## src/rtl/vp_pkg.sv

```systemverilog
// Shared types for the vector-processor command sequencer: opcodes, register
// selects, program-word layout, fault codes and FSM encoding.
package vp_pkg;

  localparam int unsigned WORD_W  = 14;
  localparam int unsigned ADDR_W  = 9;
  localparam int unsigned CODE_W  = 2;

  typedef enum logic [1:0] {
    OP_LOAD  = 2'b00,
    OP_STORE = 2'b01,
    OP_ADD   = 2'b10,
    OP_MUL   = 2'b11
  } op_e;

  typedef enum logic [1:0] {
    A1 = 2'b00,
    A2 = 2'b01,
    A3 = 2'b10,
    A4 = 2'b11
  } reg_e;

  // Program word: {halt[13], instr[12:11], reg_sel[10:9], mem_addr[8:0]}
  typedef struct packed {
    logic              halt;
    op_e               instr;
    reg_e              reg_sel;
    logic [ADDR_W-1:0] mem_addr;
  } prog_word_t;

  localparam logic [CODE_W-1:0] FC_NONE  = 2'b00;
  localparam logic [CODE_W-1:0] FC_BOUND = 2'b01;
  localparam logic [CODE_W-1:0] FC_PROC  = 2'b10;

  typedef enum logic [2:0] {
    S_IDLE   = 3'd0,
    S_FETCH  = 3'd1,
    S_CHECKB = 3'd2,
    S_ISSUE  = 3'd3,
    S_WAIT   = 3'd4,
    S_DONE   = 3'd5,
    S_FAULT  = 3'd6
  } state_e;

  function automatic logic is_mem_op(input op_e op);
    return (op == OP_LOAD) || (op == OP_STORE);
  endfunction

endpackage

```

## src/rtl/vp_sequencer_if.sv

```systemverilog
// Command bus between the sequencer (master) and the vector processor (slave).
interface vp_sequencer_if;
  import vp_pkg::*;

  op_e               instruction;
  logic [ADDR_W-1:0] mem_addr;
  reg_e              reg_select;
  logic              issue_valid;
  logic              out_of_bound;

  modport master (
    output instruction,
    output mem_addr,
    output reg_select,
    output issue_valid,
    input  out_of_bound
  );

  modport slave (
    input  instruction,
    input  mem_addr,
    input  reg_select,
    input  issue_valid,
    output out_of_bound
  );

endinterface

```

## src/rtl/vp_prog_ram.sv

```systemverilog
// Program store: single write port, registered read port, contents not reset.
module vp_prog_ram
  import vp_pkg::*;
#(
  parameter int unsigned DEPTH = 32,
  localparam int unsigned AW   = $clog2(DEPTH)
) (
  input  logic              clk,
  input  logic              we_i,
  input  logic [AW-1:0]     waddr_i,
  input  logic [WORD_W-1:0] wdata_i,
  input  logic [AW-1:0]     raddr_i,
  output logic [WORD_W-1:0] rdata_o
);

  logic [WORD_W-1:0] mem_q [DEPTH];
  logic [WORD_W-1:0] rdata_q;

  always_ff @(posedge clk) begin
    if (we_i) begin
      mem_q[waddr_i] <= wdata_i;
    end
    rdata_q <= mem_q[raddr_i];
  end

  assign rdata_o = rdata_q;

endmodule

```

## src/rtl/vp_sequencer.sv

```systemverilog
// Replays a stored vector-op program onto the processor command port, one op
// every four cycles, with a local bound pre-check and first-fault stop.
module vp_sequencer
  import vp_pkg::*;
#(
  parameter int unsigned PROG_DEPTH = 32,
  parameter int unsigned MEM_DEPTH  = 512,
  parameter int unsigned LANES      = 16,
  localparam int unsigned PC_W      = $clog2(PROG_DEPTH),
  localparam int unsigned CNT_W     = PC_W + 1
) (
  input  logic                clk,
  input  logic                rst,
  input  logic                prog_we,
  input  logic [PC_W-1:0]     prog_addr,
  input  logic [WORD_W-1:0]   prog_data,
  input  logic                start,
  input  logic                abort,
  vp_sequencer_if.master      cmd,
  output logic                busy,
  output logic                done,
  output logic                fault,
  output logic [CODE_W-1:0]   fault_code,
  output logic [PC_W-1:0]     fault_pc,
  output logic [CNT_W-1:0]    ops_issued
);

  localparam int unsigned BOUND_MAX = MEM_DEPTH - LANES;
  localparam logic [PC_W-1:0] LAST_PC = PC_W'(PROG_DEPTH - 1);

  state_e            state_q;
  logic [PC_W-1:0]   pc_q;
  logic              abort_q;
  op_e               instr_q;
  logic [ADDR_W-1:0] addr_q;
  reg_e              reg_q;
  logic              issue_q;
  logic              busy_q;
  logic              done_q;
  logic              fault_q;
  logic [CODE_W-1:0] code_q;
  logic [PC_W-1:0]   fpc_q;
  logic [CNT_W-1:0]  ops_q;

  logic [WORD_W-1:0] ram_rdata;
  prog_word_t        word_c;
  logic              accepting_c;
  logic              abort_seen_c;
  logic              bound_fault_c;

  assign accepting_c   = (state_q == S_IDLE) || (state_q == S_DONE) || (state_q == S_FAULT);
  assign abort_seen_c  = abort || abort_q;
  assign word_c        = prog_word_t'(ram_rdata);
  assign bound_fault_c = is_mem_op(word_c.instr) && (32'(word_c.mem_addr) > BOUND_MAX);

  vp_prog_ram #(
    .DEPTH (PROG_DEPTH)
  ) u_prog_ram (
    .clk     (clk),
    .we_i    (prog_we && accepting_c),
    .waddr_i (prog_addr),
    .wdata_i (prog_data),
    .raddr_i (pc_q),
    .rdata_o (ram_rdata)
  );

  // Sequencer FSM; every output is a register updated on state transitions.
  always_ff @(posedge clk) begin
    if (rst) begin
      state_q <= S_IDLE;
      pc_q    <= '0;
      abort_q <= 1'b0;
      instr_q <= OP_LOAD;
      addr_q  <= '0;
      reg_q   <= A1;
      issue_q <= 1'b0;
      busy_q  <= 1'b0;
      done_q  <= 1'b0;
      fault_q <= 1'b0;
      code_q  <= FC_NONE;
      fpc_q   <= '0;
      ops_q   <= '0;
    end else begin
      issue_q <= 1'b0;
      if (!accepting_c && abort) begin
        abort_q <= 1'b1;
      end

      case (state_q)
        S_IDLE, S_DONE, S_FAULT: begin
          if (start) begin
            pc_q    <= '0;
            ops_q   <= '0;
            abort_q <= 1'b0;
            done_q  <= 1'b0;
            fault_q <= 1'b0;
            code_q  <= FC_NONE;
            busy_q  <= 1'b1;
            state_q <= S_FETCH;
          end
        end

        S_FETCH: begin
          if (abort_seen_c) begin
            done_q  <= 1'b1;
            busy_q  <= 1'b0;
            state_q <= S_DONE;
          end else begin
            state_q <= S_CHECKB;
          end
        end

        S_CHECKB: begin
          if (abort_seen_c || word_c.halt) begin
            done_q  <= 1'b1;
            busy_q  <= 1'b0;
            state_q <= S_DONE;
          end else if (bound_fault_c) begin
            fault_q <= 1'b1;
            code_q  <= FC_BOUND;
            fpc_q   <= pc_q;
            busy_q  <= 1'b0;
            state_q <= S_FAULT;
          end else begin
            instr_q <= word_c.instr;
            addr_q  <= word_c.mem_addr;
            reg_q   <= word_c.reg_sel;
            issue_q <= 1'b1;
            state_q <= S_ISSUE;
          end
        end

        S_ISSUE: begin
          state_q <= S_WAIT;
        end

        // Processor fault outranks a pending abort.
        S_WAIT: begin
          if (cmd.out_of_bound) begin
            fault_q <= 1'b1;
            code_q  <= FC_PROC;
            fpc_q   <= pc_q;
            busy_q  <= 1'b0;
            state_q <= S_FAULT;
          end else begin
            ops_q <= ops_q + CNT_W'(1);
            if (abort_seen_c || (pc_q == LAST_PC)) begin
              done_q  <= 1'b1;
              busy_q  <= 1'b0;
              state_q <= S_DONE;
            end else begin
              pc_q    <= pc_q + PC_W'(1);
              state_q <= S_FETCH;
            end
          end
        end

        default: begin
          busy_q  <= 1'b0;
          state_q <= S_IDLE;
        end
      endcase
    end
  end

  assign cmd.instruction = instr_q;
  assign cmd.mem_addr    = addr_q;
  assign cmd.reg_select  = reg_q;
  assign cmd.issue_valid = issue_q;
  assign busy            = busy_q;
  assign done            = done_q;
  assign fault           = fault_q;
  assign fault_code      = code_q;
  assign fault_pc        = fpc_q;
  assign ops_issued      = ops_q;

endmodule

```

## src/flat_wrapper.sv

```systemverilog
// flat-port wrapper written by rule: the top's interface ports become plain ports
module vp_sequencer_flat import vp_pkg::*;
#(
  parameter int unsigned PROG_DEPTH = 32,
  parameter int unsigned MEM_DEPTH  = 512,
  parameter int unsigned LANES      = 16,
  localparam int unsigned PC_W      = $clog2(PROG_DEPTH),
  localparam int unsigned CNT_W     = PC_W + 1
)
  (clk, rst, prog_we, prog_addr, prog_data, start, abort, busy, done, fault, fault_code, fault_pc, ops_issued, cmd_instruction, cmd_mem_addr, cmd_reg_select, cmd_issue_valid, cmd_out_of_bound);
  vp_sequencer_if cmd_i ();
  input  logic clk;
  input  logic rst;
  input  logic prog_we;
  input  logic [PC_W-1:0] prog_addr;
  input  logic [WORD_W-1:0] prog_data;
  input  logic start;
  input  logic abort;
  output logic busy;
  output logic done;
  output logic fault;
  output logic [CODE_W-1:0] fault_code;
  output logic [PC_W-1:0] fault_pc;
  output logic [CNT_W-1:0] ops_issued;
  output wire logic [$bits(cmd_i.instruction)-1:0] cmd_instruction;
  output wire logic [$bits(cmd_i.mem_addr)-1:0] cmd_mem_addr;
  output wire logic [$bits(cmd_i.reg_select)-1:0] cmd_reg_select;
  output wire logic [$bits(cmd_i.issue_valid)-1:0] cmd_issue_valid;
  input wire logic [$bits(cmd_i.out_of_bound)-1:0] cmd_out_of_bound;
  assign cmd_instruction = cmd_i.instruction;
  assign cmd_mem_addr = cmd_i.mem_addr;
  assign cmd_reg_select = cmd_i.reg_select;
  assign cmd_issue_valid = cmd_i.issue_valid;
  assign cmd_i.out_of_bound = cmd_out_of_bound;
  vp_sequencer #(.PROG_DEPTH(PROG_DEPTH), .MEM_DEPTH(MEM_DEPTH), .LANES(LANES)) u_core (.clk(clk), .rst(rst), .prog_we(prog_we), .prog_addr(prog_addr), .prog_data(prog_data), .start(start), .abort(abort), .cmd(cmd_i), .busy(busy), .done(done), .fault(fault), .fault_code(fault_code), .fault_pc(fault_pc), .ops_issued(ops_issued));
endmodule
```

## config.mk

```make
export PLATFORM = asap7
export DESIGN_NAME = vp_sequencer_flat
export DESIGN_NICKNAME = d
export VERILOG_FILES = /design/src/rtl/vp_pkg.sv /design/src/rtl/vp_sequencer_if.sv /design/src/rtl/vp_prog_ram.sv /design/src/rtl/vp_sequencer.sv /design/src/flat_wrapper.sv
export SDC_FILE = /design/constraint.sdc
export NUM_CORES = 1
export LEC_CHECK = 0
export BUFFER_PORTS_ARGS = -buffer_cell BUFx3_ASAP7_75t_R
export CAP_MARGIN = 5
export CORE_ASPECT_RATIO = 0.8
export CORE_UTILIZATION = 57
export CORNER = TC
export DETAILED_ROUTE_END_ITERATION = 6
export PLACE_DENSITY = 0.79
export SLEW_MARGIN = 20
export SYNTH_ARGS = -nofsm -noshare
export SYNTH_HDL_FRONTEND = slang
export SYNTH_SLANG_ARGS = --single-unit
```

## constraint.sdc

```tcl
# times in ps, capacitances in fF
create_clock -name clk -period 300 [get_ports clk]
set_input_delay 60 -clock clk [delete_from_list [all_inputs] [get_ports clk]]
set_output_delay 60 -clock clk [all_outputs]
set_load 2 [all_outputs]
```

[Word level (Yosys, flattened, before mapping)]
Memory sizes are Yosys's and may differ from the RTL's. A register that Yosys moved wholly into a read port is not among the register bits.
Index checks and enable logic that the tools add are counted.
Operators by class
  mux-type cells: 46
  reductions and logical operators: 25
  add/sub/neg operators: 2
  equal/unequal tests: 19
  bitwise logic cells: 4
  order comparisons: 1
Operators with widths (count)
  $mux W5: 6
  $mux W1: 20
  $pmux W5 S2: 2
  $mux W3: 6
  $pmux W3 S5: 1
  $mux W6: 2
  $pmux W6 S2: 1
  $ne A2 B2 Y1 const B: 5
  $reduce_and A5 Y1: 2
  $eq A3 B3 Y1 const B: 3
  $gt A9 B9 Y1 const B: 1
  $mux W2: 4
  $ne A2 B1 Y1 const B: 4
  $reduce_and A4 Y1: 2
  $add A6 B1 Y6 const B: 1
  $eq A3 B2 Y1 const B: 2
  $logic_or A1 B1 Y1: 6
  $pmux W2 S3: 1
  $reduce_and A3 Y1: 2
  $reduce_and A6 Y1: 1
  $reduce_or A3 Y1: 2
  $add A5 B1 Y5 const B: 1
  $eq A5 B5 Y1 const B: 1
  $pmux W1 S5: 1
  other kinds (14): 20
Word-level totals
  word-level logic and storage cells: 111
  memories: 1
  RAM bits: 448
  input bits: 25
  output and inout bits: 30
  register bits: 39
Memory list
  u_core.u_prog_ram.mem_q: depth 32, width 14, rd ports 1, clocked after Yosys merged registers in 1, wr ports 1, line vp_prog_ram.sv:16  | logic [WORD_W-1:0] mem_q [DEPTH];

[Longest topological paths before layout]
Gate-level depths: netlist of the first run.
  word-level depth: 8
  depth in mapped cells: 10
  mapped depth without buffers: 6

[Hierarchy]
Synthesis of the first run repeated with hierarchy kept, for this count alone.
Second synthesis, totals
  cells, all modules: 2682
  area, all modules: 338.329 um^2
By module, submodules not included
  vp_prog_ram: cells each 2427, sequential area each 134.719 um^2, instances 1, area an instance 307.492 um^2
  vp_sequencer: cells each 255, sequential area each 11.372 um^2, instances 1, area an instance 30.837 um^2

[Least setup slack after synthesis of the first run]
No wires, ideal clock.
  path type: register to register
  start point: reg u_core.state_q[0]
  end point: mem u_core.u_prog_ram.mem_q[24][10]
  data required time: 282.0 ps
  clock period less this slack: 324.1 ps
  setup time: 18.0 ps
  path slack: -24.1 ps
  path buffers: 3
  arrival time: 306.2 ps
  stages on the path, launching flop included: 10
  path through: DFFHQNx1 XOR2x2 AOI21x1 OR3x2 BUFx6f OR3x1 BUFx6f BUFx12f NAND2x1 OA21x2
On the way
  cells in the longest elaborated chain, start to end: 6
  elaborated cells between the ends (all ways): 8
  those cells by class: 2 x eq/ne; 2 x mux; 4 x reduce/logical
RTL lines
  from (decl): line vp_sequencer.sv:31  | state_e state_q;
  from (signal assigned): line vp_sequencer.sv:70  | state_q <= S_IDLE;
  from (signal assigned): line vp_sequencer.sv:99  | state_q <= S_FETCH;
  from (signal assigned): line vp_sequencer.sv:107  | state_q <= S_DONE;
  $eq A3 B3 Y1 or $logic_not A3 Y1 (tied branches): line vp_sequencer.sv:51  | assign accepting_c = (state_q == S_IDLE) || (state_q == S_DONE) || (state_q == S_FAULT);
  $logic_or A1 B1 Y1: line vp_sequencer.sv:51
  $logic_or A1 B1 Y1 *: line vp_sequencer.sv:51
  $logic_and A1 B1 Y1 *: line vp_sequencer.sv:60  | .we_i (prog_we && accepting_c),
  $mux W1 *: line vp_prog_ram.sv:20  | if (we_i) begin
  $mux W1 (not written as such) *: line vp_prog_ram.sv:21  | mem_q[waddr_i] <= wdata_i;
  to (decl): line vp_prog_ram.sv:16
Every way passes the cells marked *; elsewhere a longest branch is shown, timed or not.

[Worst setup path after layout of the first run]
  start point: reg u_core.state_q[0]
  end point: mem u_core.u_prog_ram.mem_q[4][10]
Same word-level chain as after synthesis.

==> flow_summary.html, run 1 <==
<table>
<tr><th>Metric</th><th>Value</th></tr>
<tr><th colspan="2">Final layout</th></tr>
<tr><td>Count of inserted antenna diode cells</td><td>0</td></tr>
<tr><td>Fill cells</td><td>2746</td></tr>
<tr><td>Final core occ</td><td>0.641</td></tr>
<tr><td>Number of nets in the finished design</td><td>2729</td></tr>
<tr><td>Fraction of final layout cells sized beyond drive strength 1</td><td>0.473</td></tr>
<tr><td>Layout Area Growth over Synthesis</td><td>11.4%</td></tr>
<tr><td>Final standard cell count with taps included and fillers excluded</td><td>2924</td></tr>
<tr><th colspan="2">STA</th></tr>
<tr><td>Headroom to the max-slew limit</td><td>0.575</td></tr>
<tr><td>Worst hold slack</td><td>between 8 and 9 ps</td></tr>
<tr><td>Final Hold Vio Count</td><td>0</td></tr>
<tr><td>Setup violation total in the final timing report</td><td>464</td></tr>
<tr><td>Pin slew with the least headroom to its limit</td><td>between 100 and 150 ps</td></tr>
<tr><td>Maximum clock skew at final layout</td><td>12.9 ps</td></tr>
<tr><td>Setup repair after global routing missed its margin</td><td>true</td></tr>
<tr><td>Number of pins with negative max-slew slack in the final report</td><td>0</td></tr>
<tr><td>Max Freq</td><td>2.89 GHz</td></tr>
<tr><td>Portion of the clock cycle consumed by the worst path in the final layout</td><td>1.15</td></tr>
<tr><td>Final WS setup</td><td>-45.7 ps</td></tr>
<tr><td>Shortest clock period the worst path allows after layout</td><td>346 ps</td></tr>
<tr><th colspan="2">Job</th></tr>
<tr><td>Max-cap violations</td><td>0</td></tr>
<tr><th colspan="2">Floorplanning</th></tr>
<tr><td>Area of the die</td><td>711 µm²</td></tr>
<tr><td>Placeable core region</td><td>601 µm²</td></tr>
<tr><td>Boundary Pins</td><td>55</td></tr>
<tr><td>Number of standard-cell rows in the floorplan</td><td>81</td></tr>
<tr><td>Width of the chip</td><td>roughly 30 µm</td></tr>
<tr><td>Initial standard-cell utilization of the core</td><td>0.576</td></tr>
<tr><td>Vert. Die Dim</td><td>24.0 µm</td></tr>
<tr><th colspan="2">Routing</th></tr>
<tr><td>ANT nets after route</td><td>0</td></tr>
<tr><td>Post-DR wirelength/cell</td><td>between 2 and 3 µm</td></tr>
<tr><td>Overall routed net length</td><td>a little under 8000 µm</td></tr>
<tr><td>Count of vias placed by the detailed router</td><td>23855</td></tr>
<tr><td>Drc violations</td><td>0</td></tr>
<tr><td>Drt via density</td><td>between 8 and 9</td></tr>
<tr><td>Number of DRC markers in iteration 0</td><td>approximately 450</td></tr>
<tr><td>Number of iterations in the first detailed-routing pass</td><td>4</td></tr>
<tr><th colspan="2">Critical path</th></tr>
<tr><td>WP data arrival</td><td>429 ps</td></tr>
<tr><td>CP Launch Type</td><td>flip-flop</td></tr>
<tr><td>R2R Path End</td><td>u_core.u_prog_ram.mem_q[4][10]</td></tr>
<tr><td>Setup slack, reg-to-reg</td><td>-46 ps</td></tr>
<tr><td>Data required time at the worst endpoint</td><td>383 ps</td></tr>
<tr><td>Largest fanout on the critical path</td><td>26</td></tr>
<tr><td>Element type at the critical path end</td><td>flip-flop</td></tr>
<tr><td>Depth of the worst register-to-register path</td><td>8</td></tr>
<tr><td>Critical path class</td><td>reg2reg</td></tr>
<tr><td>Critical R2R Launch</td><td>u_core.state_q[0]</td></tr>
<tr><th colspan="2">Place</th></tr>
<tr><td>Count of placed standard cells including taps</td><td>2808</td></tr>
<tr><td>Gp weighted congestion</td><td>0.576</td></tr>
<tr><td>Estimated wirelength of the detail-placed design</td><td>a little under 5000 µm</td></tr>
<tr><td>I/O Buffers</td><td>54</td></tr>
<tr><td>Post-Place Setup Slack</td><td>-28.8 ps</td></tr>
<tr><th colspan="2">Clock tree</th></tr>
<tr><td>Root cell of the clock tree</td><td>BUFx8_ASAP7_75t_R</td></tr>
<tr><td>Cts bufs inserted</td><td>25</td></tr>
<tr><td>TritonCTS clock tree</td><td>built</td></tr>
<tr><td>Clock-pin slew on the worst setup and hold paths</td><td>~24 ps</td></tr>
<tr><td># clock sinks</td><td>501</td></tr>
<tr><td>Maximum number of buffers from clock root to sink</td><td>3</td></tr>
<tr><td>Maximum level of the CTS H-tree</td><td>1</td></tr>
<tr><td>Skew-Pair Late Insertion Delay</td><td>100 ps</td></tr>
<tr><th colspan="2">Yosys</th></tr>
<tr><td>Post-synth top area share</td><td>0.422</td></tr>
<tr><td>Commonest cells in the synthesized netlist</td><td>NAND2x1_ASAP7_75t_R (615), DFFHQNx1_ASAP7_75t_R (501), OA21x2_ASAP7_75t_R (464)</td></tr>
<tr><td>Number of distinct standard cells referenced by the synthesized netlist</td><td>34</td></tr>
<tr><td>Net count after synthesis</td><td>2684</td></tr>
<tr><td>Top cells by area in the synthesized netlist</td><td>DFFHQNx1_ASAP7_75t_R (42%), NAND2x1_ASAP7_75t_R (16%), OA21x2_ASAP7_75t_R (14%)</td></tr>
<tr><td>Register bit count reported by yosys</td><td>between 500 and 600</td></tr>
<tr><td>Post-Synthesis Cells</td><td>between 2000 and 3000</td></tr>
<tr><td>Number of synthesis warnings</td><td>1</td></tr>
<tr><td>Cell type with the largest total area after synthesis</td><td>DFFHQNx1_ASAP7_75t_R</td></tr>
<tr><td>Sequential fraction of the synthesis area</td><td>0.422</td></tr>
<tr><td>Synth Flop Type</td><td>DFFHQNx1_ASAP7_75t_R</td></tr>
<tr><td>Mean Syn Cell Area</td><td>0.130 µm²</td></tr>
<tr><td>Total standard cell area after synthesis</td><td>346 µm²</td></tr>
<tr><td>Most repeated cell in the gate-level netlist after synthesis</td><td>NAND2x1_ASAP7_75t_R</td></tr>
<tr><td>Fraction of registers with async set or reset after synthesis</td><td>0</td></tr>
<tr><th colspan="2">GRT</th></tr>
<tr><td>Global-route usage over all layers</td><td>0.124</td></tr>
<tr><td>Largest net degree at the start of global routing</td><td>38</td></tr>
<tr><td>Congestion Overflow GR</td><td>0</td></tr>
<tr><td>First-pass GRT wire length</td><td>11400 µm</td></tr>
<tr><td>Number of global-route vias before repair</td><td>20903</td></tr>
<tr><th colspan="2">Power</th></tr>
<tr><td>Max rail drop VDD</td><td>11.5 mV</td></tr>
<tr><td>Lkg Pwr</td><td>roughly 420 nW</td></tr>
<tr><td>Overall power of the completed layout</td><td>8.31 mW</td></tr>
<tr><td>Pwr dens</td><td>around 22000 nW/µm²</td></tr>
<tr><th colspan="2">Run status</th></tr>
<tr><td>Outcome</td><td>finished, violations left</td></tr>
<tr><td>Violations in the final reports</td><td>negative setup slack</td></tr>
<tr><th colspan="2">Min path</th></tr>
<tr><td>Hold path start</td><td>rst</td></tr>
<tr><td>Hold endpoint</td><td>u_core.state_q[0]</td></tr>
<tr><td>WHS Path Cells</td><td>4</td></tr>
<tr><td>Type of the worst min-delay path</td><td>in2reg</td></tr>
</table>
## placed cells by master (no fill, tap or decap), drive strengths merged, types with 50 or more instances in the layout
cell type and n:
AND2 112, OA211 169, AO21 110, BUF 293, NAND2 615, INV 186
OA21 464, DFFHQN 501, AND3 50, OR3 95
## per-layer routing
layer,track usage,vias to the layer above,wire [µm]
M7,0,-,2
M2,0.320,13199,2960
M4,0.0361,107,1120
M3,0.237,1638,3680
M5,0.0149,7,122
M6,0,2,10
M1,-,8902,-
## state kept, by name (all words and copies together), names as in the netlist
register,cells
u_core.u_prog_ram.rdata_o,14
u_core.cmd.instruction,2
u_core.state_q,3
u_core.done,1
u_core.fault,1
u_core.busy,1
u_core.cmd.reg_select,2
u_core.fault_pc,5
u_core.cmd.mem_addr,9
u_core.u_prog_ram.mem_q,448
u_core.cmd.issue_valid,1
u_core.pc_q,5
u_core.abort_q,1
u_core.fault_code,2
u_core.ops_issued,6
## what timing repair did
action,in CTS,in global routing
resized for setup,95,218
pin swaps,21,51
gates cloned,22,30
endpoints found under the hold margin,6,0
hold buffers,3,0
endpoints found under the setup margin,463,475
setup buffers,4,16
## area by class of cell
class / instances / area, µm² / area share
sequential: 501 / 146 / 0.379
timing repair buffer: 255 / 34.2 / 0.0887
clock buffer: 38 / 10.2 / 0.0265
multi-input combinational: 1740 / 180 / 0.467
clock inverter: 6 / 0.787 / 0.00204
inverter: 181 / 8.12 / 0.0211
tap: 203 / 5.92 / 0.0154
## power breakdown
part	internal [mW]	total [mW]	switching (mW)
Clock	0.727	1.42	0.689
Combinational	1.81	2.84	1.03
Sequential	3.39	4.06	0.671
## worst max path at each step
stage / start / end / slack, ps / cells after the start
detailed placement: u_core.state_q[1] / u_core.u_prog_ram.mem_q[4][10] / -29 / 8
finish: u_core.state_q[0] / u_core.u_prog_ram.mem_q[4][10] / -46 / 8
CTS: u_core.state_q[0] / u_core.u_prog_ram.mem_q[18][13] / -31 / 7
floorplan: u_core.state_q[0] / u_core.u_prog_ram.mem_q[24][10] / -24 / 9
global placement: u_core.state_q[1] / u_core.u_prog_ram.mem_q[18][4] / -25 / 7
global route: u_core.state_q[0] / u_core.u_prog_ram.mem_q[4][10] / -46 / 8
## logic make-up after synthesis
group,count (synthesis),share of synthesized area
and+or+nand+nor,917,0.233
DFF,501,0.422
buffers and inverters,420,0.0935
AOI/OAI and AO/OA,819,0.251
xor gates and xnor gates,2,0.000927
## worst max-delay path, cell delays in order, from the launching register on
cell,delay (ps)
DFFHQNx1_ASAP7_75t_R,62
XOR2x2_ASAP7_75t_R,39
AOI21x1_ASAP7_75t_R,24
OR3x2_ASAP7_75t_R,55
BUFx6f_ASAP7_75t_R,26
OR3x1_ASAP7_75t_R,31
BUFx10_ASAP7_75t_R,31
NAND2x1_ASAP7_75t_R,20
OA21x2_ASAP7_75t_R,24
## per-stage QoR
step	area (µm²)	setup TNS [ps]
after floorplan	354	-4106
after global placement	353	-5860
after detailed placement	353	-7028
after CTS	371	-8574
after global routing	386	-14612
final	386	-12823
(Power assumes the default switching activity.)
==> run 2: changes to the inputs <==
--- a/config.mk
+++ b/config.mk
@@ -10,9 +10,12 @@
 export CORE_ASPECT_RATIO = 0.8
 export CORE_UTILIZATION = 57
 export CORNER = TC
+export CTS_CLUSTER_DIAMETER = 10
 export DETAILED_ROUTE_END_ITERATION = 6
 export PLACE_DENSITY = 0.79
 export SLEW_MARGIN = 20
 export SYNTH_ARGS = -nofsm -noshare
 export SYNTH_HDL_FRONTEND = slang
+export SYNTH_HIERARCHICAL = 1
+export SYNTH_MINIMUM_KEEP_SIZE = 0
 export SYNTH_SLANG_ARGS = --single-unit
==> run 2 against run 1 <==
  * The run still ends with negative setup slack unresolved
  * Clock skew rose by 0.58 ps
  * Synthesized cell count grew 0.86%
  * Die area is 2.1% lower
  * Global-route usage rose by 1.1 points
  * Critical path depth up 2
  * Clock-buffer cell count increased by 2
  * Synthesized area is 2.3% lower
  * Via count is 4.2% higher
  * Non-clock buffer count is 65 higher
  * First-iteration DRC count rose by 83%
  * Wire length is 5.5% higher
  * Cell count rose by 3.2%
  * Critical path type unchanged
  * Largest power group unchanged
==> flow_summary.html, run 2 <==
<table>
<tr><th>Metric</th><th>Value</th></tr>
<tr><th colspan="2">GRT</th></tr>
<tr><td>First-pass GRT wire length</td><td>12000 µm (was 11400 µm)</td></tr>
<tr><td>Global-route usage over all layers</td><td>0.135 (was 0.124)</td></tr>
<tr><td>Congestion Overflow GR</td><td>0 (unchanged)</td></tr>
<tr><td>Number of global-route vias before repair</td><td>21568 (was 20903)</td></tr>
<tr><td>Largest net degree at the start of global routing</td><td>33 (was 38)</td></tr>
<tr><th colspan="2">Yosys</th></tr>
<tr><td>Fraction of registers with async set or reset after synthesis</td><td>0 (unchanged)</td></tr>
<tr><td>Most repeated cell in the gate-level netlist after synthesis</td><td>DFFHQNx1_ASAP7_75t_R (was NAND2x1_ASAP7_75t_R)</td></tr>
<tr><td>Sequential fraction of the synthesis area</td><td>0.432 (was 0.422)</td></tr>
<tr><td>Commonest cells in the synthesized netlist</td><td>DFFHQNx1_ASAP7_75t_R (501), NAND2x1_ASAP7_75t_R (484), AO21x1_ASAP7_75t_R (349) (was NAND2x1_ASAP7_75t_R (615), DFFHQNx1_ASAP7_75t_R (501), OA21x2_ASAP7_75t_R (464))</td></tr>
<tr><td>Number of distinct standard cells referenced by the synthesized netlist</td><td>37 (was 34)</td></tr>
<tr><td>Net count after synthesis</td><td>2707 (was 2684)</td></tr>
<tr><td>Top cells by area in the synthesized netlist</td><td>DFFHQNx1_ASAP7_75t_R (43%), NAND2x1_ASAP7_75t_R (13%), AO21x1_ASAP7_75t_R (9.0%) (was DFFHQNx1_ASAP7_75t_R (42%), NAND2x1_ASAP7_75t_R (16%), OA21x2_ASAP7_75t_R (14%))</td></tr>
<tr><td>Cell type with the largest total area after synthesis</td><td>DFFHQNx1_ASAP7_75t_R (unchanged)</td></tr>
<tr><td>Fraction of synthesized cell area in xor and xnor cells</td><td>0.000517 (was 0.000927)</td></tr>
<tr><td>Mean Syn Cell Area</td><td>0.126 µm² (was 0.130 µm²)</td></tr>
<tr><td>Arithmetic-cell share of the synthesized area counting full adders, half adders and majority gates</td><td>0 (unchanged)</td></tr>
<tr><td>Register bit count reported by yosys</td><td>501 (unchanged)</td></tr>
<tr><td>Synthesized-area fraction occupied by and/or/nand/nor cells</td><td>0.244 (was 0.233)</td></tr>
<tr><td>Synth Flop Type</td><td>DFFHQNx1_ASAP7_75t_R (unchanged)</td></tr>
<tr><td>Combinational family with the most area after synthesis</td><td>simple AND/OR/NAND/NOR gates (was compound AO/OA/AOI/OAI gates)</td></tr>
<tr><td>Number of synthesis warnings</td><td>34 (was 1)</td></tr>
<tr><td>Post-synth top area share</td><td>0.432 (was 0.422)</td></tr>
<tr><td>Post-synthesis compound-gate area fraction</td><td>0.236 (was 0.251)</td></tr>
<tr><td>Total standard cell area after synthesis</td><td>338 µm² (was 346 µm²)</td></tr>
<tr><td>Post-Synthesis Cells</td><td>2682 (was 2659)</td></tr>
<tr><th colspan="2">Clock tree</th></tr>
<tr><td># clock sinks</td><td>501 (unchanged)</td></tr>
<tr><td>Root cell of the clock tree</td><td>BUFx8_ASAP7_75t_R (unchanged)</td></tr>
<tr><td>Maximum number of buffers from clock root to sink</td><td>3 (unchanged)</td></tr>
<tr><td>Maximum level of the CTS H-tree</td><td>1 (unchanged)</td></tr>
<tr><td>TritonCTS clock tree</td><td>built (unchanged)</td></tr>
<tr><td>Clock-pin slew on the worst setup and hold paths</td><td>19 ps (was 24 ps)</td></tr>
<tr><td>Cts bufs inserted</td><td>26 (was 25)</td></tr>
<tr><td>Skew-Pair Late Insertion Delay</td><td>104 ps (was 100 ps)</td></tr>
<tr><th colspan="2">Power</th></tr>
<tr><td>Max rail drop VDD</td><td>13.4 mV (was 11.5 mV)</td></tr>
<tr><td>Lkg Pwr</td><td>413 nW (was 421 nW)</td></tr>
<tr><td>Pwr dens</td><td>21400 nW/µm² (was 21600 nW/µm²)</td></tr>
<tr><th colspan="2">Floorplanning</th></tr>
<tr><td>Vert. Die Dim</td><td>23.8 µm (was 24.0 µm)</td></tr>
<tr><td>Boundary Pins</td><td>55 (unchanged)</td></tr>
<tr><td>Placeable core region</td><td>587 µm² (was 601 µm²)</td></tr>
<tr><td>Initial standard-cell utilization of the core</td><td>0.577 (was 0.576)</td></tr>
<tr><td>Number of standard-cell rows in the floorplan</td><td>80 (was 81)</td></tr>
<tr><td>Area of the die</td><td>696 µm² (was 711 µm²)</td></tr>
<tr><td>Width of the chip</td><td>29.2 µm (was 29.6 µm)</td></tr>
<tr><th colspan="2">Critical path</th></tr>
<tr><td>Critical path class</td><td>reg2reg (unchanged)</td></tr>
<tr><td>Element type at the critical path end</td><td>flip-flop (unchanged)</td></tr>
<tr><td>CP Launch Type</td><td>flip-flop (unchanged)</td></tr>
<tr><td>WP data arrival</td><td>430 ps (was 429 ps)</td></tr>
<tr><td>Largest fanout on the critical path</td><td>7 (was 26)</td></tr>
<tr><td>Setup slack, reg-to-reg</td><td>-38 ps (was -46 ps)</td></tr>
<tr><td>Data required time at the worst endpoint</td><td>392 ps (was 383 ps)</td></tr>
<tr><th colspan="2">Place</th></tr>
<tr><td>I/O Buffers</td><td>54 (unchanged)</td></tr>
<tr><td>Estimated wirelength of the detail-placed design</td><td>5130 µm (was 4810 µm)</td></tr>
<tr><td>Count of placed standard cells including taps</td><td>2880 (was 2808)</td></tr>
<tr><td>Gp weighted congestion</td><td>0.616 (was 0.576)</td></tr>
<tr><th colspan="2">Final layout</th></tr>
<tr><td>Most common cell after layout, fill and taps aside</td><td>DFFHQNx1_ASAP7_75t_R (unchanged)</td></tr>
<tr><td>Reg with most FFs</td><td>u_core/u_prog_ram/mem_q (was u_core.u_prog_ram.mem_q)</td></tr>
<tr><td>Final standard cell count with taps included and fillers excluded</td><td>3019 (was 2924)</td></tr>
<tr><td>Total area of sequential cells</td><td>146 µm² (about the same)</td></tr>
<tr><td>Count of inserted antenna diode cells</td><td>0 (unchanged)</td></tr>
<tr><td>Combined area of the multi-input logic cells</td><td>169 µm² (was 180 µm²)</td></tr>
<tr><td>Fill cells</td><td>2635 (was 2746)</td></tr>
<tr><td>Number of nets in the finished design</td><td>2824 (was 2729)</td></tr>
<tr><td>Number of flip-flops under the largest register name</td><td>448 (unchanged)</td></tr>
<tr><td>Layout Area Growth over Synthesis</td><td>13.7% (was 11.4%)</td></tr>
<tr><td>Top library cells by usage in the layout, fill and taps aside</td><td>DFFHQNx1_ASAP7_75t_R (500), NAND2x1_ASAP7_75t_R (420), AO21x1_ASAP7_75t_R (349) (was DFFHQNx1_ASAP7_75t_R (498), OA21x2_ASAP7_75t_R (464), NAND2x1_ASAP7_75t_R (419))</td></tr>
<tr><td>Fraction of final layout cells sized beyond drive strength 1</td><td>0.326 (was 0.473)</td></tr>
<tr><th colspan="2">Routing</th></tr>
<tr><td>Post-DR wirelength/cell</td><td>2.76 µm (was 2.70 µm)</td></tr>
<tr><td>Number of DRC markers in iteration 0</td><td>830 (was 453)</td></tr>
<tr><td>Count of vias placed by the detailed router</td><td>24848 (was 23855)</td></tr>
<tr><td>Drc violations</td><td>0 (unchanged)</td></tr>
<tr><td>ANT nets after route</td><td>0 (unchanged)</td></tr>
<tr><td>Number of iterations in the first detailed-routing pass</td><td>5 (was 4)</td></tr>
<tr><td>Drt via density</td><td>8.23 (was 8.16)</td></tr>
<tr><td>Overall routed net length</td><td>8320 µm (was 7890 µm)</td></tr>
<tr><th colspan="2">STA</th></tr>
<tr><td>Final WS setup</td><td>-38.5 ps (was -45.7 ps)</td></tr>
<tr><td>Pin slew with the least headroom to its limit</td><td>152 ps (was 136 ps)</td></tr>
<tr><td>Number of pins with negative max-slew slack in the final report</td><td>0 (unchanged)</td></tr>
<tr><td>Shortest clock period the worst path allows after layout</td><td>338 ps (was 346 ps)</td></tr>
<tr><td>Setup violation total in the final timing report</td><td>472 (was 464)</td></tr>
<tr><td>Portion of the clock cycle consumed by the worst path in the final layout</td><td>1.13 (was 1.15)</td></tr>
<tr><td>Worst hold slack</td><td>13.7 ps (was 8.99 ps)</td></tr>
<tr><td>Setup repair after global routing missed its margin</td><td>true (unchanged)</td></tr>
<tr><td>Maximum clock skew at final layout</td><td>13.5 ps (was 12.9 ps)</td></tr>
<tr><td>Max Freq</td><td>2.95 GHz (was 2.89 GHz)</td></tr>
<tr><td>Setup_tns</td><td>-11411 ps (was -12823 ps)</td></tr>
<tr><td>Final Hold Vio Count</td><td>0 (unchanged)</td></tr>
<tr><td>Headroom to the max-slew limit</td><td>0.525 (was 0.575)</td></tr>
<tr><th colspan="2">Run status</th></tr>
<tr><td>Violations in the final reports</td><td>negative setup slack (unchanged)</td></tr>
<tr><td>Outcome</td><td>finished, violations left (unchanged)</td></tr>
<tr><th colspan="2">Min path</th></tr>
<tr><td>Type of the worst min-delay path</td><td>in2reg (unchanged)</td></tr>
<tr><th colspan="2">Job</th></tr>
<tr><td>Max-cap violations</td><td>0 (unchanged)</td></tr>
</table>
-- run 2: changes by cell type in the layout (fill, tap and decap cells not counted), moves of 32 or more --
cell,previous run,this run
AO33x2_ASAP7_75t_R,2,36
OR3x1_ASAP7_75t_R,84,42
NOR2x1_ASAP7_75t_R,10,162
INVx1_ASAP7_75t_R,177,214
OA211x2_ASAP7_75t_R,169,137
NAND2x2_ASAP7_75t_R,196,71
BUFx3_ASAP7_75t_R,110,148
OA21x2_ASAP7_75t_R,464,232
AO21x1_ASAP7_75t_R,109,349
AND3x1_ASAP7_75t_R,41,136
AND2x2_ASAP7_75t_R,104,15
-- run 2: what timing repair did --
| item | 4_1_cts | 5_1_grt |
|---|---|---|
| pin swaps | 16 | 43 |
| cloned | 39 | 15 |
| hold endpoints to repair | 8 | 3 |
| endpoints found under the setup margin | 457 | 472 |
| hold buffers | 1 | 3 |
| resized for setup | 119 | 136 |
| setup buffers | 20 | 14 |
-- run 2: area by class of cell --
class | instances | area share
multi-input combinational | 1724 | 0.440
timing repair inverter | 2 | 0.000455
clock inverter | 7 | 0.00197
clock buffer | 40 | 0.0292
timing repair buffer | 320 | 0.107
inverter | 224 | 0.0262
sequential | 501 | 0.380
tap | 201 | 0.0152
-- run 2: final timing paths --
check / start / end / cells after the start
worst max-delay path: u_core/state_q[2] / u_core/u_prog_ram/mem_q[30][13] / 10
worst min-delay path: cmd_out_of_bound / u_core/fault_pc[4] / 3
worst max register to register: u_core/state_q[2] / u_core/u_prog_ram/mem_q[30][13] / 10
worst min register to register: u_core/done / u_core/done / 1
-- run 2: critical path, stage by stage, from the launching register on --
cell and delay (ps):
DFFHQNx1_ASAP7_75t_R 67, INVx2_ASAP7_75t_R 16, AND3x4_ASAP7_75t_R 28, AO21x2_ASAP7_75t_R 23, AND2x4_ASAP7_75t_R 28, AND3x4_ASAP7_75t_R 35, AND4x2_ASAP7_75t_R 46, BUFx6f_ASAP7_75t_R 25
BUFx12f_ASAP7_75t_R 21, NOR2x2_ASAP7_75t_R 9, AO21x1_ASAP7_75t_R 23
-- run 2: stage by stage --
step | power [mW] | area (µm²) | setup slack, ps | util
after floorplan | 6.29 | 347 | -41.4 | -
after global placement | 6.54 | 351 | -26.3 | 0.599
after detailed placement | 6.58 | 351 | -28.3 | 0.599
after CTS | 8.05 | 374 | -24.0 | 0.638
after global routing | 8.39 | 385 | -41.4 | 0.656
final | 8.21 | 385 | -38.5 | 0.656
-- run 2: cells by family (layout without fill, tap and decap cells) --
family / after synthesis / count (layout)
compound gates: 789 / 789
buf+inv: 462 / 593
simple gates: 929 / 934
xor+xnor: 1 / 1
flops: 501 / 501
-- run 2: power by group --
part	total [mW]	switching [mW]	internal (mW)	leakage, nW
clock network	1.50	0.698	0.804	18.2
registers	4.22	0.639	3.58	112
logic	2.49	1.01	1.48	283
-- run 2: metal layers --
metal  GRT usage  vias up  wire length [µm]
M5        0.0149        2               139
M4        0.0312      143              1180
M3         0.272     2054              3960
M2         0.339    13475              3040
M1             -     9174                 -
M6             0        0                 3
M7             0        -                 0
==> run 3: changes to the inputs <==
--- a/config.mk
+++ b/config.mk
@@ -13,6 +13,7 @@
 export CTS_CLUSTER_DIAMETER = 10
 export DETAILED_ROUTE_END_ITERATION = 6
 export PLACE_DENSITY = 0.79
+export REMOVE_ABC_BUFFERS = 1
 export SLEW_MARGIN = 20
 export SYNTH_ARGS = -nofsm -noshare
 export SYNTH_HDL_FRONTEND = slang
==> run 3 against run 2 <==
  * The flow still finishes with violations (negative setup slack)
  * Cell count rose by 1.3%
  * Global-route usage rose by 0.25 points
  * Setup slack improved by 2.3 ps
  * Hold slack got worse by 9.4 ps
  * Clock skew fell by 3.5 ps
  * Cell area rose by 0.55%
  * Wire length fell by 0.25%
  * Non-clock buffer count rose by 42
  * Sequential power barely moved
  * Critical path depth did not move
  * Largest cell class unchanged
  * Largest power group unchanged
==> flow_summary.html, run 3 (same netlist as run 2, synthesis figures left out) <==
<table>
<tr><th>Metric</th><th>Value</th></tr>
<tr><th colspan="2">Clock tree</th></tr>
<tr><td>Root cell of the clock tree</td><td>BUFx8_ASAP7_75t_R (unchanged)</td></tr>
<tr><td># clock sinks</td><td>501 (unchanged)</td></tr>
<tr><td>Maximum level of the CTS H-tree</td><td>1 (unchanged)</td></tr>
<tr><td>TritonCTS clock tree</td><td>built (unchanged)</td></tr>
<tr><td>Clock-pin slew on the worst setup and hold paths</td><td>18 ps (was 19 ps)</td></tr>
<tr><td>Skew-Pair Late Insertion Delay</td><td>101 ps (was 104 ps)</td></tr>
<tr><td>Maximum number of buffers from clock root to sink</td><td>3 (unchanged)</td></tr>
<tr><td>Hold_buf cts</td><td>0 (was 1)</td></tr>
<tr><td>Cts bufs inserted</td><td>26 (unchanged)</td></tr>
<tr><th colspan="2">Place</th></tr>
<tr><td>Placement Cell Area</td><td>354 µm² (was 351 µm²)</td></tr>
<tr><td>I/O Buffers</td><td>54 (unchanged)</td></tr>
<tr><td>Estimated wirelength of the detail-placed design</td><td>5150 µm (was 5130 µm)</td></tr>
<tr><td>Post-Place Setup Slack</td><td>-34.1 ps (was -28.3 ps)</td></tr>
<tr><td>Gp weighted congestion</td><td>0.597 (was 0.616)</td></tr>
<tr><th colspan="2">Final layout</th></tr>
<tr><td>Final core occ</td><td>0.659 (was 0.656)</td></tr>
<tr><td>Reg with most FFs</td><td>u_core/u_prog_ram/mem_q (unchanged)</td></tr>
<tr><td>Count of inserted antenna diode cells</td><td>0 (unchanged)</td></tr>
<tr><td>Final non-filler cell area</td><td>387 µm² (was 385 µm²)</td></tr>
<tr><td>Top library cells by usage in the layout, fill and taps aside</td><td>DFFHQNx1_ASAP7_75t_R (500), NAND2x1_ASAP7_75t_R (439), AO21x1_ASAP7_75t_R (349) (was DFFHQNx1_ASAP7_75t_R (500), NAND2x1_ASAP7_75t_R (420), AO21x1_ASAP7_75t_R (349))</td></tr>
<tr><td>Most common cell after layout, fill and taps aside</td><td>DFFHQNx1_ASAP7_75t_R (unchanged)</td></tr>
<tr><td>Layout Area Growth over Synthesis</td><td>14.3% (was 13.7%)</td></tr>
<tr><td>Number of nets in the finished design</td><td>2861 (was 2824)</td></tr>
<tr><td>Number of flip-flops under the largest register name</td><td>448 (unchanged)</td></tr>
<tr><td>Fraction of final layout cells sized beyond drive strength 1</td><td>0.327 (was 0.326)</td></tr>
<tr><th colspan="2">STA</th></tr>
<tr><td>Number of pins with negative max-slew slack in the final report</td><td>0 (unchanged)</td></tr>
<tr><td>Final Hold Vio Count</td><td>0 (unchanged)</td></tr>
<tr><td>Max Freq</td><td>2.97 GHz (was 2.95 GHz)</td></tr>
<tr><td>Final WS setup</td><td>-36.1 ps (was -38.5 ps)</td></tr>
<tr><td>Maximum clock skew at final layout</td><td>9.95 ps (was 13.5 ps)</td></tr>
<tr><td>Headroom to the max-slew limit</td><td>0.574 (was 0.525)</td></tr>
<tr><td>Portion of the clock cycle consumed by the worst path in the final layout</td><td>1.12 (was 1.13)</td></tr>
<tr><td>Setup violation total in the final timing report</td><td>468 (was 472)</td></tr>
<tr><td>Pin slew with the least headroom to its limit</td><td>136 ps (was 152 ps)</td></tr>
<tr><td>Shortest clock period the worst path allows after layout</td><td>336 ps (was 338 ps)</td></tr>
<tr><td>Setup_tns</td><td>-9092 ps (was -11411 ps)</td></tr>
<tr><td>Setup repair after global routing missed its margin</td><td>true (unchanged)</td></tr>
<tr><th colspan="2">Power</th></tr>
<tr><td>Sequential power share</td><td>0.513 (was 0.514)</td></tr>
<tr><td>Lkg Pwr</td><td>421 nW (was 413 nW)</td></tr>
<tr><td>Max rail drop VDD</td><td>11.0 mV (was 13.4 mV)</td></tr>
<tr><td>Switching fraction of total power</td><td>0.284 (was 0.286)</td></tr>
<tr><td>Clock share of power</td><td>0.185 (was 0.183)</td></tr>
<tr><td>Cell internal pwr</td><td>5.86 mW (about the same)</td></tr>
<tr><td>Pwr dens</td><td>21200 nW/µm² (was 21400 nW/µm²)</td></tr>
<tr><td>Switching power summed over all nets</td><td>2.32 mW (was 2.35 mW)</td></tr>
<tr><td>Comb pwr share</td><td>0.302 (was 0.303)</td></tr>
<tr><th colspan="2">Min path</th></tr>
<tr><td>WHS Path Cells</td><td>3 (unchanged)</td></tr>
<tr><td>Hold endpoint</td><td>u_core/ops_issued[3] (was u_core/fault_pc[4])</td></tr>
<tr><td>Type of the worst min-delay path</td><td>in2reg (unchanged)</td></tr>
<tr><td>Hold path start</td><td>rst (was cmd_out_of_bound)</td></tr>
<tr><th colspan="2">Floorplanning</th></tr>
<tr><td>Boundary Pins</td><td>55 (unchanged)</td></tr>
<tr><td>Initial standard-cell utilization of the core</td><td>0.577 (unchanged)</td></tr>
<tr><td>Vert. Die Dim</td><td>23.8 µm (unchanged)</td></tr>
<tr><td>Width of the chip</td><td>29.2 µm (unchanged)</td></tr>
<tr><td>Area of the die</td><td>696 µm² (unchanged)</td></tr>
<tr><td>Placeable core region</td><td>587 µm² (unchanged)</td></tr>
<tr><td>Number of standard-cell rows in the floorplan</td><td>80 (unchanged)</td></tr>
<tr><th colspan="2">Critical path</th></tr>
<tr><td>WP buf/inv</td><td>3 (unchanged)</td></tr>
<tr><td>Cell family with the largest share of critical-path delay</td><td>simple AND/OR/NAND/NOR gates (unchanged)</td></tr>
<tr><td>Slowest stage delay, CP</td><td>66 ps (was 67 ps)</td></tr>
<tr><td>WP data arrival</td><td>423 ps (was 430 ps)</td></tr>
<tr><td>Critical R2R Launch</td><td>u_core/state_q[2] (unchanged)</td></tr>
<tr><td>R2R Path End</td><td>u_core/u_prog_ram/mem_q[28][10] (was u_core/u_prog_ram/mem_q[30][13])</td></tr>
<tr><td>Cell at the slowest stage of the critical path</td><td>DFFHQNx1_ASAP7_75t_R (unchanged)</td></tr>
<tr><td>Most frequent CP cell</td><td>BUFx6f_ASAP7_75t_R (was AND3x4_ASAP7_75t_R)</td></tr>
<tr><td>Data required time at the worst endpoint</td><td>387 ps (was 392 ps)</td></tr>
<tr><td>Largest fanout on the critical path</td><td>6 (was 7)</td></tr>
<tr><td>Element type at the critical path end</td><td>flip-flop (unchanged)</td></tr>
<tr><td>Cells along the critical path</td><td>INVx2 -&gt; AND3x2 -&gt; AO21x2 -&gt; AND2x4 -&gt; AND3x1 -&gt; BUFx6f -&gt; AND4x2 -&gt; BUFx6f -&gt; NOR2x1 -&gt; AO21x1 (was INVx2 -&gt; AND3x4 -&gt; AO21x2 -&gt; AND2x4 -&gt; AND3x4 -&gt; AND4x2 -&gt; BUFx6f -&gt; BUFx12f -&gt; NOR2x2 -&gt; AO21x1)</td></tr>
<tr><td>CP Launch Point</td><td>u_core/state_q[2] (unchanged)</td></tr>
<tr><td>Setup slack, reg-to-reg</td><td>-36 ps (was -38 ps)</td></tr>
<tr><td>CP Launch Type</td><td>flip-flop (unchanged)</td></tr>
<tr><td>Critical path class</td><td>reg2reg (unchanged)</td></tr>
<tr><td>Depth of the worst register-to-register path</td><td>10 (unchanged)</td></tr>
<tr><th colspan="2">GRT</th></tr>
<tr><td>Congestion Overflow GR</td><td>0 (unchanged)</td></tr>
<tr><td>Largest net degree at the start of global routing</td><td>42 (was 33)</td></tr>
<tr><td>Global-route usage over all layers</td><td>0.137 (was 0.135)</td></tr>
<tr><td>First-pass GRT wire length</td><td>12200 µm (was 12000 µm)</td></tr>
<tr><td>Number of global-route vias before repair</td><td>21996 (was 21568)</td></tr>
<tr><th colspan="2">Run status</th></tr>
<tr><td>Outcome</td><td>finished, violations left (unchanged)</td></tr>
<tr><td>Violations in the final reports</td><td>negative setup slack (unchanged)</td></tr>
<tr><th colspan="2">Job</th></tr>
<tr><td>Max-cap violations</td><td>0 (unchanged)</td></tr>
<tr><th colspan="2">Routing</th></tr>
<tr><td>Number of iterations in the first detailed-routing pass</td><td>5 (unchanged)</td></tr>
<tr><td>Overall routed net length</td><td>8300 µm (was 8320 µm)</td></tr>
<tr><td>Count of vias placed by the detailed router</td><td>24861 (was 24848)</td></tr>
<tr><td>Post-DR wirelength/cell</td><td>2.71 µm (was 2.76 µm)</td></tr>
<tr><td>Drt via density</td><td>8.13 (was 8.23)</td></tr>
<tr><td>Drc violations</td><td>0 (unchanged)</td></tr>
<tr><td>Number of DRC markers in iteration 0</td><td>778 (was 830)</td></tr>
<tr><td>ANT nets after route</td><td>0 (unchanged)</td></tr>
</table>
[run 3: cell types whose count changed in the layout (fill, tap and decap cells not counted), sizes merged]
cell,before,now
NAND2,491,486
BUF,360,403
[run 3: worst max-delay path by stage]
stage / to / slack, ps / cells after the start
2_1_floorplan: u_core/u_prog_ram/rdata_o[6] / -2176 / 6
3_3_place_gp: u_core/u_prog_ram/mem_q[29][9] / -34 / 9
3_5_place_dp: u_core/u_prog_ram/mem_q[29][10] / -34 / 9
4_1_cts: u_core/u_prog_ram/mem_q[28][10] / -29 / 10
5_1_grt: u_core/u_prog_ram/mem_q[28][10] / -43 / 10
6_report: u_core/u_prog_ram/mem_q[28][10] / -36 / 10
[run 3: routing by layer]
metal / vias to the layer above / global-route usage / routed length, µm
M7: - / 0 / 0
M6: 0 / 0.00201 / 16
M5: 4 / 0.0149 / 128
M4: 107 / 0.0419 / 1200
M3: 1992 / 0.271 / 3890
M2: 13514 / 0.342 / 3060
M1: 9244 / - / -
[run 3: cell type report]
class	instances	area, µm²
timing repair buffer	362	45.6
sequential	501	146
inverter	224	10.2
multi-input combinational	1719	167
clock inverter	7	0.598
tap	201	5.86
timing repair inverter	2	0.262
clock buffer	41	11.4
fill	2672	200
[run 3: what timing repair did]
action                     in CTS  in global routing
gates cloned                   43                  3
setup endpoints to repair     461                474
pin swaps                      32                 24
resized for setup             178                 73
setup buffers                  36                 18
[run 3: power by group through the flow]
stage | Combinational [mW] | Clock, mW | Sequential, mW
global placement | 2.29 | 0 | 4.23
detailed placement | 2.33 | 0 | 4.24
CTS | 2.42 | 1.51 | 4.18
floorplan | 1.98 | 0 | 4.19
finish | 2.47 | 1.52 | 4.20
global route | 2.57 | 1.57 | 4.24
[run 3: worst reg2reg max path: cells and delay by family, from the launching register on]
kind,cells,stage delay [ps]
simple gates,5,151
flops,1,66
compound gates,2,44
buf+inv,3,66
[run 3: through the flow]
stage	total power, mW	hold WS, ps	instances
finish	8.19	4.29	3057
global route	8.37	2.13	3057
CTS	8.11	1.71	3042
detailed placement	6.57	53.8	2916
global placement	6.53	53.5	2916
floorplan	6.18	52.0	2444
